File: src/rtl/otl_bus_router.sv
// One-master to NSLV-slave router for the otl register bus: a registered write
// slice plus a single-outstanding read FSM with error responses and timeout.
module otl_bus_router #(
    parameter int                      ADDRW   = 32,
    parameter int                      DATAW   = 32,
    parameter int                      NSLV    = 3,
    parameter int                      SELLO   = 12,
    parameter int                      SELW    = 4,
    parameter logic [NSLV*SELW-1:0]    SLV_MAP = {4'h2, 4'h1, 4'h0},
    parameter int                      TOUT    = 256,
    parameter logic [DATAW-1:0]        ERRDATA = 32'hDEAD_BEEF
) (
    input  logic                    clk,
    input  logic                    rst,
    input  logic [DATAW-1:0]        s_wrdata,
    input  logic [ADDRW-1:0]        s_wraddr,
    input  logic                    s_wrvalid,
    output logic                    s_wrready,
    output logic                    s_wrerr,
    input  logic [ADDRW-1:0]        s_rdaddr,
    input  logic                    s_rdreq,
    output logic                    s_rdack,
    output logic [DATAW-1:0]        s_rddata,
    output logic                    s_rdvalid,
    input  logic                    s_rdready,
    output logic                    s_rderr,
    output logic [DATAW-1:0]        m_wrdata,
    output logic [ADDRW-1:0]        m_wraddr,
    output logic [NSLV-1:0]         m_wrvalid,
    input  logic [NSLV-1:0]         m_wrready,
    output logic [ADDRW-1:0]        m_rdaddr,
    output logic [NSLV-1:0]         m_rdreq,
    input  logic [NSLV-1:0]         m_rdack,
    input  logic [NSLV*DATAW-1:0]   m_rddata,
    input  logic [NSLV-1:0]         m_rdvalid,
    output logic [NSLV-1:0]         m_rdready
);

    localparam int IW      = (NSLV > 1) ? $clog2(NSLV) : 1;
    localparam int TW      = (TOUT > 1) ? $clog2(TOUT) : 1;
    localparam int TOUT_M1 = (TOUT > 0) ? TOUT - 1 : 0;
    localparam logic [TW-1:0] TLAST = TW'(TOUT_M1);

    // Returns {unmapped, index}; scanning downwards lets the lowest index win.
    function automatic logic [IW:0] decode(input logic [ADDRW-1:0] addr);
        logic [IW:0] res;
        res = {1'b1, {IW{1'b0}}};
        for (int i = NSLV - 1; i >= 0; i--) begin
            if (addr[SELLO +: SELW] == SLV_MAP[i*SELW +: SELW])
                res = {1'b0, IW'(i)};
        end
        return res;
    endfunction

    logic              wr_full;
    logic              wr_unm;
    logic [IW-1:0]     wr_idx;
    logic [ADDRW-1:0]  wr_addr;
    logic [DATAW-1:0]  wr_data;
    logic [IW:0]       wr_dec;
    logic              wr_drain;
    logic              wr_acc;

    assign wr_dec    = decode(s_wraddr);
    assign wr_drain  = wr_full & (wr_unm | m_wrready[wr_idx]);
    assign s_wrready = ~wr_full | wr_drain;
    assign wr_acc    = s_wrvalid & s_wrready;

    always_ff @(posedge clk) begin
        if (rst) begin
            wr_full <= 1'b0;
            wr_unm  <= 1'b0;
            wr_idx  <= '0;
            wr_addr <= '0;
            wr_data <= '0;
        end else if (wr_acc) begin
            wr_full <= 1'b1;
            wr_unm  <= wr_dec[IW];
            wr_idx  <= wr_dec[IW-1:0];
            wr_addr <= s_wraddr;
            wr_data <= s_wrdata;
        end else if (wr_drain) begin
            wr_full <= 1'b0;
        end
    end

    // An unmapped entry drains unconditionally, so this is a single-cycle pulse.
    assign s_wrerr  = wr_full & wr_unm;
    assign m_wrdata = wr_data;
    assign m_wraddr = wr_addr;

    typedef enum logic [1:0] {RD_IDLE, RD_REQ, RD_WAIT, RD_RESP} rd_state_t;

    rd_state_t         rd_state;
    logic [ADDRW-1:0]  rd_addr;
    logic [IW-1:0]     rd_idx;
    logic [DATAW-1:0]  rd_data;
    logic              rd_err;
    logic [TW-1:0]     rd_cnt;
    logic [IW:0]       rd_dec;
    logic              rd_expire;

    assign rd_dec    = decode(s_rdaddr);
    assign rd_expire = (TOUT != 0) && (rd_cnt == TLAST);

    always_ff @(posedge clk) begin
        if (rst) begin
            rd_state <= RD_IDLE;
            rd_addr  <= '0;
            rd_idx   <= '0;
            rd_data  <= '0;
            rd_err   <= 1'b0;
            rd_cnt   <= '0;
        end else begin
            case (rd_state)
                RD_IDLE: begin
                    if (s_rdreq) begin
                        rd_addr <= s_rdaddr;
                        rd_idx  <= rd_dec[IW-1:0];
                        rd_cnt  <= '0;
                        if (rd_dec[IW]) begin
                            rd_err   <= 1'b1;
                            rd_data  <= ERRDATA;
                            rd_state <= RD_RESP;
                        end else begin
                            rd_state <= RD_REQ;
                        end
                    end
                end
                RD_REQ: begin
                    if (m_rdack[rd_idx]) begin
                        rd_cnt   <= rd_cnt + TW'(1);
                        rd_state <= RD_WAIT;
                    end else if (rd_expire) begin
                        rd_err   <= 1'b1;
                        rd_data  <= ERRDATA;
                        rd_state <= RD_RESP;
                    end else begin
                        rd_cnt <= rd_cnt + TW'(1);
                    end
                end
                RD_WAIT: begin
                    if (m_rdvalid[rd_idx]) begin
                        rd_err   <= 1'b0;
                        rd_data  <= m_rddata[rd_idx*DATAW +: DATAW];
                        rd_state <= RD_RESP;
                    end else if (rd_expire) begin
                        rd_err   <= 1'b1;
                        rd_data  <= ERRDATA;
                        rd_state <= RD_RESP;
                    end else begin
                        rd_cnt <= rd_cnt + TW'(1);
                    end
                end
                RD_RESP: begin
                    if (s_rdready)
                        rd_state <= RD_IDLE;
                end
                default: rd_state <= RD_IDLE;
            endcase
        end
    end

    assign s_rdack   = (rd_state == RD_IDLE);
    assign s_rdvalid = (rd_state == RD_RESP);
    assign s_rddata  = rd_data;
    assign s_rderr   = rd_err;
    assign m_rdaddr  = rd_addr;

    always_comb begin
        m_wrvalid = '0;
        m_rdreq   = '0;
        m_rdready = '0;
        for (int i = 0; i < NSLV; i++) begin
            m_wrvalid[i] = wr_full & ~wr_unm & (wr_idx == IW'(i));
            m_rdreq[i]   = (rd_state == RD_REQ)  & (rd_idx == IW'(i));
            m_rdready[i] = (rd_state == RD_WAIT) & (rd_idx == IW'(i));
        end
    end

endmodule

File: config.mk
export PLATFORM = asap7
export DESIGN_NAME = otl_bus_router
export DESIGN_NICKNAME = d
export VERILOG_FILES = /design/src/rtl/otl_bus_router.sv
export SDC_FILE = /design/constraint.sdc
export NUM_CORES = 1
export LEC_CHECK = 0
export BUFFER_PORTS_ARGS = -buffer_cell BUFx4_ASAP7_75t_R
export CAP_MARGIN = 25
export CORE_MARGIN = 2.5
export CORE_UTILIZATION = 50
export CORNER = TC
export CTS_CLUSTER_SIZE = 16
export DETAILED_ROUTE_END_ITERATION = 12
export GPL_TIMING_DRIVEN = 0
export PLACE_DENSITY = 0.89
export SYNTH_ARGS = -nofsm -noshare
export SYNTH_HDL_FRONTEND = slang
export SYNTH_SLANG_ARGS = --single-unit
File: constraint.sdc
# times in ps, capacitances in fF
create_clock -name clk -period 375 [get_ports clk]
set_clock_uncertainty 5 [all_clocks]
set_input_delay 56.25 -clock clk [delete_from_list [all_inputs] [get_ports clk]]
set_output_delay 56.25 -clock clk [all_outputs]
set_load 5 [all_outputs]
# Yosys cells after proc, flatten, opt, wreduce, memory -nomap -nowiden
# Cells that the tools add are included.
[totals]
reg_bits = 145
latch_bits = 0
ramBits = 0
mem_bits_ro = 0
input_bits = 206
word_cells = 98
mem_count = 0
[op_classes]
n_addsub = 1
mul = 0
div = 0
magnitude_cmp = 2
eq_ne = 17
shifts = 1
n_mux = 38
bitwise = 17
n_reduce_logical = 11
[ops]
columns = ["op", "n"]
rows = [
  ["two-way mux 32 bit", 5],
  ["case mux 32 bit (3 select lines)", 1],
  ["variable part select 96 x 8 -> 32 bit", 1],
  ["two-way mux 8 bit", 4],
  ["case mux 8 bit (3 select lines)", 1],
  ["two-way mux 3 bit", 6],
  ["bitwise AND 1 bit", 13],
  ["two-way mux 2 bit", 6],
  ["two-way mux 1 bit", 10],
  ["adder 8 x 1 -> 8 bit (second input constant)", 1],
  ["equality test 2 bit (second input constant)", 4],
  ["equality test 4 x 1 -> 1 bit (second input constant)", 2],
  ["equality test 4 x 2 -> 1 bit (second input constant)", 2],
  ["equality test 8 bit (second input constant)", 1],
  ["logical NOT 4 bit", 2],
  ["case mux 2 bit (4 select lines)", 1],
  ["binary-select mux 1 bit (select 2 bit)", 3],
  ["equality test 2 x 1 -> 1 bit (second input constant)", 3],
  ["logical NOT 2 bit", 3],
  ["< comparator 2 x 3 -> 1 bit (second input constant)", 2],
  ["!= test 2 bit (second input constant)", 3],
  ["!= test 2 x 1 -> 1 bit (second input constant)", 2],
  ["AND reduction 2 bit", 2],
  ["AND reduction 4 bit", 1],
  ["6 further kinds", 8],
]

# Longest topological paths before layout
# Gate-level depths: netlist of run 1.
[depth]
ltp_word = 7
mapped_depth = 9
ltp_nobuf = 6

# Least setup slack after synthesis of run 1
# OpenSTA, ideal clock, no wires.
[synth_timing]
kind = "register to register"
from = "register rd_cnt[0]"
to = "register rd_data[30], in the netlist s_rddata[30]"
arrival_time_ps = 295.1
required_ps = 349.6
path_slack_ps = 54.5
stages_incl_launch_ff = 8
path_buffers = 1
period_less_slack_ps = 320.5
path_cell_list = "DFFHQNx1 -> OR4x1 -> OR4x1 -> OR2x6 -> NAND2x2 -> BUFx3 -> AO32x1 -> AO32x1"
[synth_between]
elab_chain_len = 4
[synth_rtl]
columns = ["element", "line", "text"]
rows = [
  ["from (decl)", "99", "logic [TW-1:0] rd_cnt;"],
  ["from (signal assigned)", "132", "rd_cnt <= rd_cnt + TW'(1);"],
  ["from (signal assigned)", "139", "rd_cnt <= rd_cnt + TW'(1);"],
  ["from (signal assigned)", "152", "rd_cnt <= rd_cnt + TW'(1);"],
  ["equality test 8 bit *", "104", "assign rd_expire = (TOUT != 0) && (rd_cnt == TLAST);"],
  ["two-way mux 32 bit *", "-", ""],
  ["two-way mux 32 bit, on equally long branches", "-", ""],
  ["case mux 32 bit (3 select lines) *", "-", ""],
  ["to (signal assigned)", "145", "rd_data <= m_rddata[rd_idx*DATAW +: DATAW];"],
  ["to (decl)", "97", "logic [DATAW-1:0] rd_data;"],
]
# Mark *: on every way between the ends. The rest lies on a longest branch, timed or not. The select of a mux whose other input is x is not followed.
# A chain may end at the register's enable or synchronous reset.

# Worst setup path after layout of run 1
[layout_timing]
from = "register rd_idx[0]"
to = "output port m_rdready[2]"
[layout_between]
elab_chain_len = 2
[layout_rtl]
columns = ["element", "line", "text"]
rows = [
  ["from (decl)", "96", "logic [IW-1:0] rd_idx;"],
  ["from (signal assigned)", "119", "rd_idx <= rd_dec[IW-1:0];"],
  ["equality test 2 bit", "177", "m_rdready[i] = (rd_state == RD_WAIT) & (rd_idx == IW'(i));"],
  ["bitwise AND 1 bit", "177", ""],
  ["to (decl)", "36", "output logic [NSLV-1:0] m_rdready"],
]
# No other way between the ends.

==> summary.md, run 1 <==
| Metric | Value |
|---|---|
| CTS HTree Levels | `4` |
| Seq cells post-synth | `145` |
| Reg2reg path depth | `7` |
| Area grow syn2layout | `50.3%` |
| Core ar. | `200 sq um` |
| Final Net Count | `1,458` |
| Max cap viols | `0` |
| Leading post-synthesis cells by cell area | `DFFHQNx1 (41%), OA211x2 (12%), AO21x1 (9.7%)` |
| Port bufs | `346` |
| RSZ-0062 raised after global routing | `false` |
| Final hold violations | `0` |
| Most frequent cells in the layout | `BUFx4 (346), DFFHQNx1 (145), INVx1 (139)` |
| Power after layout | `1.60 mW` |
| Die Span Y | `19.3 microns` |
| Sequential area share after synthesis | `0.413` |
| CTS buffer count | `17` |
| Diodes inserted | `0` |
| Peak supply drop | `3.86 mV` |
| # setup viols final | `0` |
| Slew @ Worst Pin | `120 ps` |
| Post-DP HPWL | `about 2800 microns` |
| Die Width | `19.3 microns` |
| Pwr Density | `10,400 mW/mm^2` |
| CP max stage cell | `DFFHQNx1` |
| Detailed Route WL | `around 3500 microns` |
| Drt via density | `6.94` |
| Row count | `between 50 and 60` |
| RePlAce Congestion | `0.592` |
| Synth async-reset ratio | `0` |
| Share of layout cells above drive strength 1 | `0.580` |
| ANT nets after route | `0` |
| Worst-Skew Late Latency | `87 ps` |
| Post-synth cell types | `31` |
| Post-DR wirelength/cell | `~2.6 microns` |
| GRT Overall Usage | `0.107` |
| Hold path depth | `2` |
| First-pass GRT wire length | `4930 microns` |
| Iter 0 DRT Violations | `about 300` |
| Vias in the first global route | `8,524` |
| CTS tree | `built` |
| # DRC | `0` |
| Worst setup path class | `flop to primary output` |
| Endpoint class of the critical path | `primary output` |
| Root buffer selected by CTS | `BUFx4` |
| Cells after Synth | `814` |
| Clock Pin Slew Worst Setup and Hold Paths | `17 ps` |
| CP Launch Type | `flop` |
| Rel. slew slack | `0.624` |
| Synthesized area per cell | `0.126 sq um` |
| Hold Crit Class | `input port to flop` |
| Syn nets | `about 1,000` |
| Cell taking the most area after synthesis | `DFFHQNx1` |
| CP Data Required Time | `about 310 ps` |
| Mapped cell area | `slightly above 100 sq um` |
| Tmin final | `364 ps` |
| CP Cell Sequence | `INVx3, NOR2x2, AND2x2, BUFx4` |
| Total vias in the final route | `9,496` |
| CTS Buffer Depth | `2` |
| CP Max Fanout | `28` |
| Largest net degree at the start of global routing | `29` |
| # IOs | `348` |
| Hold WS | `3.66 ps` |
| Share of the synthesized area in the top cell type | `0.413` |
| Die area | `between 300 and 400 sq um` |
| Cell family with most CP delay | `simple AND/OR/NAND/NOR gates` |
| Ys flop type | `DFFHQNx1` |
| Period utilisation layout | `0.969` |
| Commonest non-fill, non-tap cell in the layout | `BUFx4` |
| Stages on worst setup path | `4` |
| Gr ovfl total | `0` |
| Starting density of the core | `0.511` |
| FMAX | `2750 MHz` |
| Leakage Power | `146 nW` |
| Final slew viol count | `0` |
| Synth warnings | `1` |
| Crit-path max cell delay | `63 ps` |
| Arrival @ worst endpoint | `between 300 and 400 ps` |
| Total iterations of the first detailed-routing run | `4` |
| Status | `finished clean` |
| CP Buf/Inv Count | `2` |
| Clock sinks | `roughly 150` |
## through the flow
step / worst slack (ps) / util / TNS, ps / cell area, sq um / cells
5_1_grt: 1.54 / 0.768 / 0 / 154 / 1369
6_report: 11.5 / 0.768 / 0 / 154 / 1369
4_1_cts: -1.02 / 0.742 / -1.02 / 149 / 1300
3_3_place_gp: 13.4 / 0.703 / 0 / 141 / 1264
3_5_place_dp: 11.7 / 0.703 / 0 / 141 / 1264
2_1_floorplan: 54.5 / - / 0 / 102 / 814
## layer usage
layer | GRT usage | up-vias | wire length (microns) | share of wire
M1 | - | 3694 | - | -
M2 | 0.198 | 4845 | 1130 | 0.32
M3 | 0.187 | 780 | 1500 | 0.42
M4 | 0.0955 | 177 | 669 | 0.19
M5 | 0.0531 | 0 | 247 | 0.070
M6 | 0 | 0 | 0 | 0
M7 | 0 | - | 0 | 0
## Yosys cell counts (2+ instances only)
library cell    n
OR5x1           2
AND2x2         57
NOR2x1         13
OR3x1           3
AOI221x1       13
AND4x1          2
OA31x2          2
AND3x1          8
OA21x2          8
OA211x2       106
AO22x1         18
AO21x1        113
AO221x1         7
INVx1         140
AOI21x1         5
NAND2x1        15
AO32x1         25
DFFHQNx1      145
BUFx2          69
OR4x1           5
OAI21x1         6
AOI22x1        12
OR2x2          32
## area by class of cell
cell class                 count  area, sq um
sequential                   145         42.3
clock inverter                 9         1.90
clock buffer                  23         5.67
timing repair buffer         425         41.1
fill                         896         46.5
multi-input combinational    456         48.3
buffer                        66         5.16
tap                          104         3.03
inverter                     141         6.21
## state kept, by name, indices dropped and copies added, names as in the netlist, 2 cells and up
| register | cells |
|---|---|
| rd_idx | 2 |
| rd_state | 2 |
| m_wrdata | 32 |
| s_rddata | 32 |
| rd_cnt | 8 |
| m_rdaddr | 32 |
| m_wraddr | 32 |
| wr_idx | 2 |
## kinds of logic after synthesis
kind of cell | synth area share
buffers and inverters | 0.114
DFF | 0.413
and+or+nand+nor | 0.122
AOI/OAI and AO/OA | 0.350
## repair_timing
action                                  in CTS  in global routing
endpoints found under the setup margin       5                  7
hold endpoints to repair                     8                 70
resized for setup                            5                  4
setup buffers                                0                  1
cloned                                       0                  0
hold buffers                                 8                 70
## report_power, final
group	leakage (nW)	internal (mW)	switching, mW
logic	103	0.257	0.244
registers	32.8	0.529	0.0188
clock network	10.1	0.341	0.214
total	146	1.13	0.477
## worst paths after layout
path	slack, ps	to	from
worst min-delay path	4	m_rdaddr[26]	s_rdaddr[26]
worst max register to register	28	s_rddata[25]	rd_idx[0]
worst max-delay path	11	m_rdready[2]	rd_idx[0]
worst min register to register	57	s_rddata[31]	s_rddata[31]
Power figures use the tool's default switching activity.
==> run 2: changes to the inputs <==
Settings changed: ABC_AREA set to 1, PLACE_DENSITY 0.89 to 0.88.
==> summary.md, run 2 <==
| Metric | Value |
|---|---|
| Status | `finished clean` |
| Die area | `386 sq um (+3.6%)` |
| R2r startpoint | `rd_state[1]` |
| Total vias in the final route | `9,220 (-2.9%)` |
| First-pass GRT wire length | `5140 microns (+4.1%)` |
| Synthesized area per cell | `0.127 sq um (+0.71%)` |
| Register area | `42.3 sq um (unchanged)` |
| Period utilisation layout | `0.971 (+0.00184)` |
| Post-layout util | `0.751 (-0.0171)` |
| Mapped cell area | `107 sq um (+4.9%)` |
| CP Max Fanout | `10 (-64%)` |
| Drt via density | `6.61 (-4.7%)` |
| Adder-cell share of the synthesized area | `0 (unchanged)` |
| Root buffer selected by CTS | `BUFx4` |
| Syn nets | `1,054 (+3.3%)` |
| Area grow syn2layout | `46.0%` |
| Count leader, synth | `INVx1` |
| Max cap viols | `0 (unchanged)` |
| M2 wire length | `1090 microns (-3.5%)` |
| Tmin final | `364 ps (+0.690 ps)` |
| Clock sinks | `145 (unchanged)` |
| Rel. slew slack | `0.712 (+0.0883)` |
| Sequential area share after synthesis | `0.394 (-0.0194)` |
| Share of the synthesized area in the top cell type | `0.394 (-0.0194)` |
| Final instance area | `157 sq um (+1.9%)` |
| Fill count | `1,042 (+16%)` |
| Setup ws final | `10.8 ps (-0.690 ps)` |
| Port bufs | `346 (unchanged)` |
| Power after layout | `1.61 mW (+0.41%)` |
| Crit Reg-Reg Endpoint | `s_rddata[0]` |
| Cells after Synth | `848 (+4.2%)` |
| CTS tree | `built` |
| Total iterations of the first detailed-routing run | `4 (unchanged)` |
| Hold Crit Class | `input port to flop` |
| Commonest non-fill, non-tap cell in the layout | `BUFx4` |
| Starting density of the core | `0.514 (+0.00333)` |
| Share of layout cells above drive strength 1 | `0.478 (-0.102)` |
| Largest net degree at the start of global routing | `17 (-41%)` |
| Hold WS | `5.46 ps (+1.80 ps)` |
| RePlAce Congestion | `0.555 (-6.3%)` |
| CP Data Required Time | `314 ps (about the same)` |
| Multi-input logic area | `52.4 sq um (+8.5%)` |
| RSZ-0062 raised after global routing | `false` |
| Final hold violations | `0 (unchanged)` |
| XOR/XNOR share of the synthesized area | `0.00149 (+0.00149)` |
| Most frequent cells in the layout | `BUFx4 (347), INVx1 (153), DFFHQNx1 (145)` |
| Setup slack at placement | `56.8 ps (+45.1 ps)` |
| CTS Buffer Depth | `2 (unchanged)` |
| CTS HTree Levels | `4 (unchanged)` |
| Pwr Density | `10,300 mW/mm^2 (-1.5%)` |
| Detailed Route WL | `3450 microns (-2.6%)` |
| Placed cells | `1,300 (+2.8%)` |
| CP max stage cell | `DFFHQNx1` |
| Vias in the first global route | `8,939 (+4.9%)` |
| Worst-Skew Late Latency | `83 ps (-4 ps)` |
| Slew @ Worst Pin | `92.2 ps (-28.2 ps)` |
| Placed cell areas | `146 sq um (+3.6%)` |
| Reg2reg path depth | `9 (+2)` |
| Reg2reg setup slack | `55 ps (+27 ps)` |
| Die Width | `19.6 microns (+1.8%)` |
| Top cells by count, synth | `INVx1 (153), DFFHQNx1 (145), AOI21x1 (113)` |
| Arrival @ worst endpoint | `303 ps (about the same)` |
| Post-DR wirelength/cell | `2.48 microns (-4.4%)` |
| Gr ovfl total | `0 (unchanged)` |
| Simple-gate share of the synthesized area | `0.116 (-0.00626)` |
| Detail Route M3 WL | `1450 microns (-2.8%)` |
| Seq cells post-synth | `145 (unchanged)` |
| Crit-path max cell delay | `60 ps (-3 ps)` |
| Worst setup path class | `flop to primary output` |
| Endpoint class of the critical path | `primary output` |
| CTS buffer count | `17 (unchanged)` |
| Largest family of logic cells by synthesized area | `compound AO/OA/AOI/OAI gates` |
| Row count | `53 (+1.9%)` |
| Final Net Count | `1,482 (+1.6%)` |
| FMAX | `2750 MHz (-0.19%)` |
| Post-synth cell types | `32 (+3.2%)` |
| # setup viols final | `0 (unchanged)` |
| # DRC | `0 (unchanged)` |
| Final slew viol count | `0 (unchanged)` |
| Leakage Power | `146 nW (+0.28%)` |
| Core ar. | `209 sq um (+4.2%)` |
| ANT nets after route | `0 (unchanged)` |
| Setup crit start | `rd_idx[0]` |
| Ys flop type | `DFFHQNx1` |
| Synth async-reset ratio | `0 (unchanged)` |
| Die Span Y | `19.6 microns (+1.8%)` |
| Setup TNS | `0 ps (unchanged)` |
| Post-DP HPWL | `2830 microns (about the same)` |
| CP Launch Type | `flop` |
| Synth warnings | `1 (unchanged)` |
| Leading post-synthesis cells by cell area | `DFFHQNx1 (39%), AOI21x1 (12%), OAI21x1 (11%)` |
| Diodes inserted | `0 (unchanged)` |
| GRT Overall Usage | `0.106 (-0.000711)` |
| # IOs | `348 (unchanged)` |
| Critical Path End | `m_rdready[2]` |
| Layout Cells excl Fill | `1,395 (+1.9%)` |
| Peak supply drop | `3.96 mV (+2.6%)` |
| CP Cell Sequence | `BUFx12f, INVx5, NOR2x2, BUFx2, AND2x2, BUFx4` |
| DR WL M4 | `638 microns (-4.6%)` |
| Compound-Gate Fraction of Synth Area | `0.371 (+0.0210)` |
| Cell taking the most area after synthesis | `DFFHQNx1` |
| Clock Pin Slew Worst Setup and Hold Paths | `17 ps (about the same)` |
| Iter 0 DRT Violations | `199 (-34%)` |
-- run 2: where the power goes --
part	internal (mW)	total (mW)	switching (mW)
registers	0.547	0.581	0.0343
clock network	0.248	0.462	0.214
logic	0.257	0.568	0.311
-- run 2: metal layers --
metal	part of all wire	vias up	global-route usage
M2	0.32	4737	0.199
M6	0	0	0
M3	0.42	689	0.194
M4	0.18	176	0.0857
M5	0.078	0	0.0479
M7	0	-	0
M1	-	3618	-
-- run 2: final cells by class --
type | instances | area share
multi-input cells | 486 | 0.335
repair buffers | 409 | 0.255
flip-flops and latches | 145 | 0.270
well taps | 106 | 0.0197
clock buffers | 20 | 0.0261
inverters | 161 | 0.0462
plain buffers | 56 | 0.0345
clock inverters | 12 | 0.0140
-- run 2: timing repair --
| item | 4_1_cts | 5_1_grt |
|---|---|---|
| setup buffers | 0 | 0 |
| resized for setup | 0 | 2 |
| hold buffers | 63 | 0 |
| hold endpoints to repair | 63 | 0 |
| endpoints found under the setup margin | 0 | 2 |
-- run 2: worst max-delay path, delay by kind of cell (launching register included) --
| family | cells | cell delay, ps |
|---|---|---|
| buffers and inverters | 4 | 107 |
| flip-flops | 1 | 60 |
| AND/OR/NAND/NOR | 2 | 48 |
-- run 2: how the worst min path moves through the flow --
stage	slack, ps	start	cells after the start	to
floorplan	46	m_wraddr[0]	1	m_wraddr[0]
global placement	47	m_wrdata[19]	1	m_wrdata[19]
detailed placement	48	m_wrdata[24]	1	m_wrdata[24]
CTS	3	s_rdready	3	rd_state[1]
global route	3	s_rdready	3	rd_state[1]
finish	5	s_rdready	3	rd_state[1]
-- run 2: logic make-up after synthesis --
group                     after synthesis
AOI/OAI and AO/OA                     352
xor gates and xnor gates                1
buffers and inverters                 217
DFF                                   145
and+or+nand+nor                       133
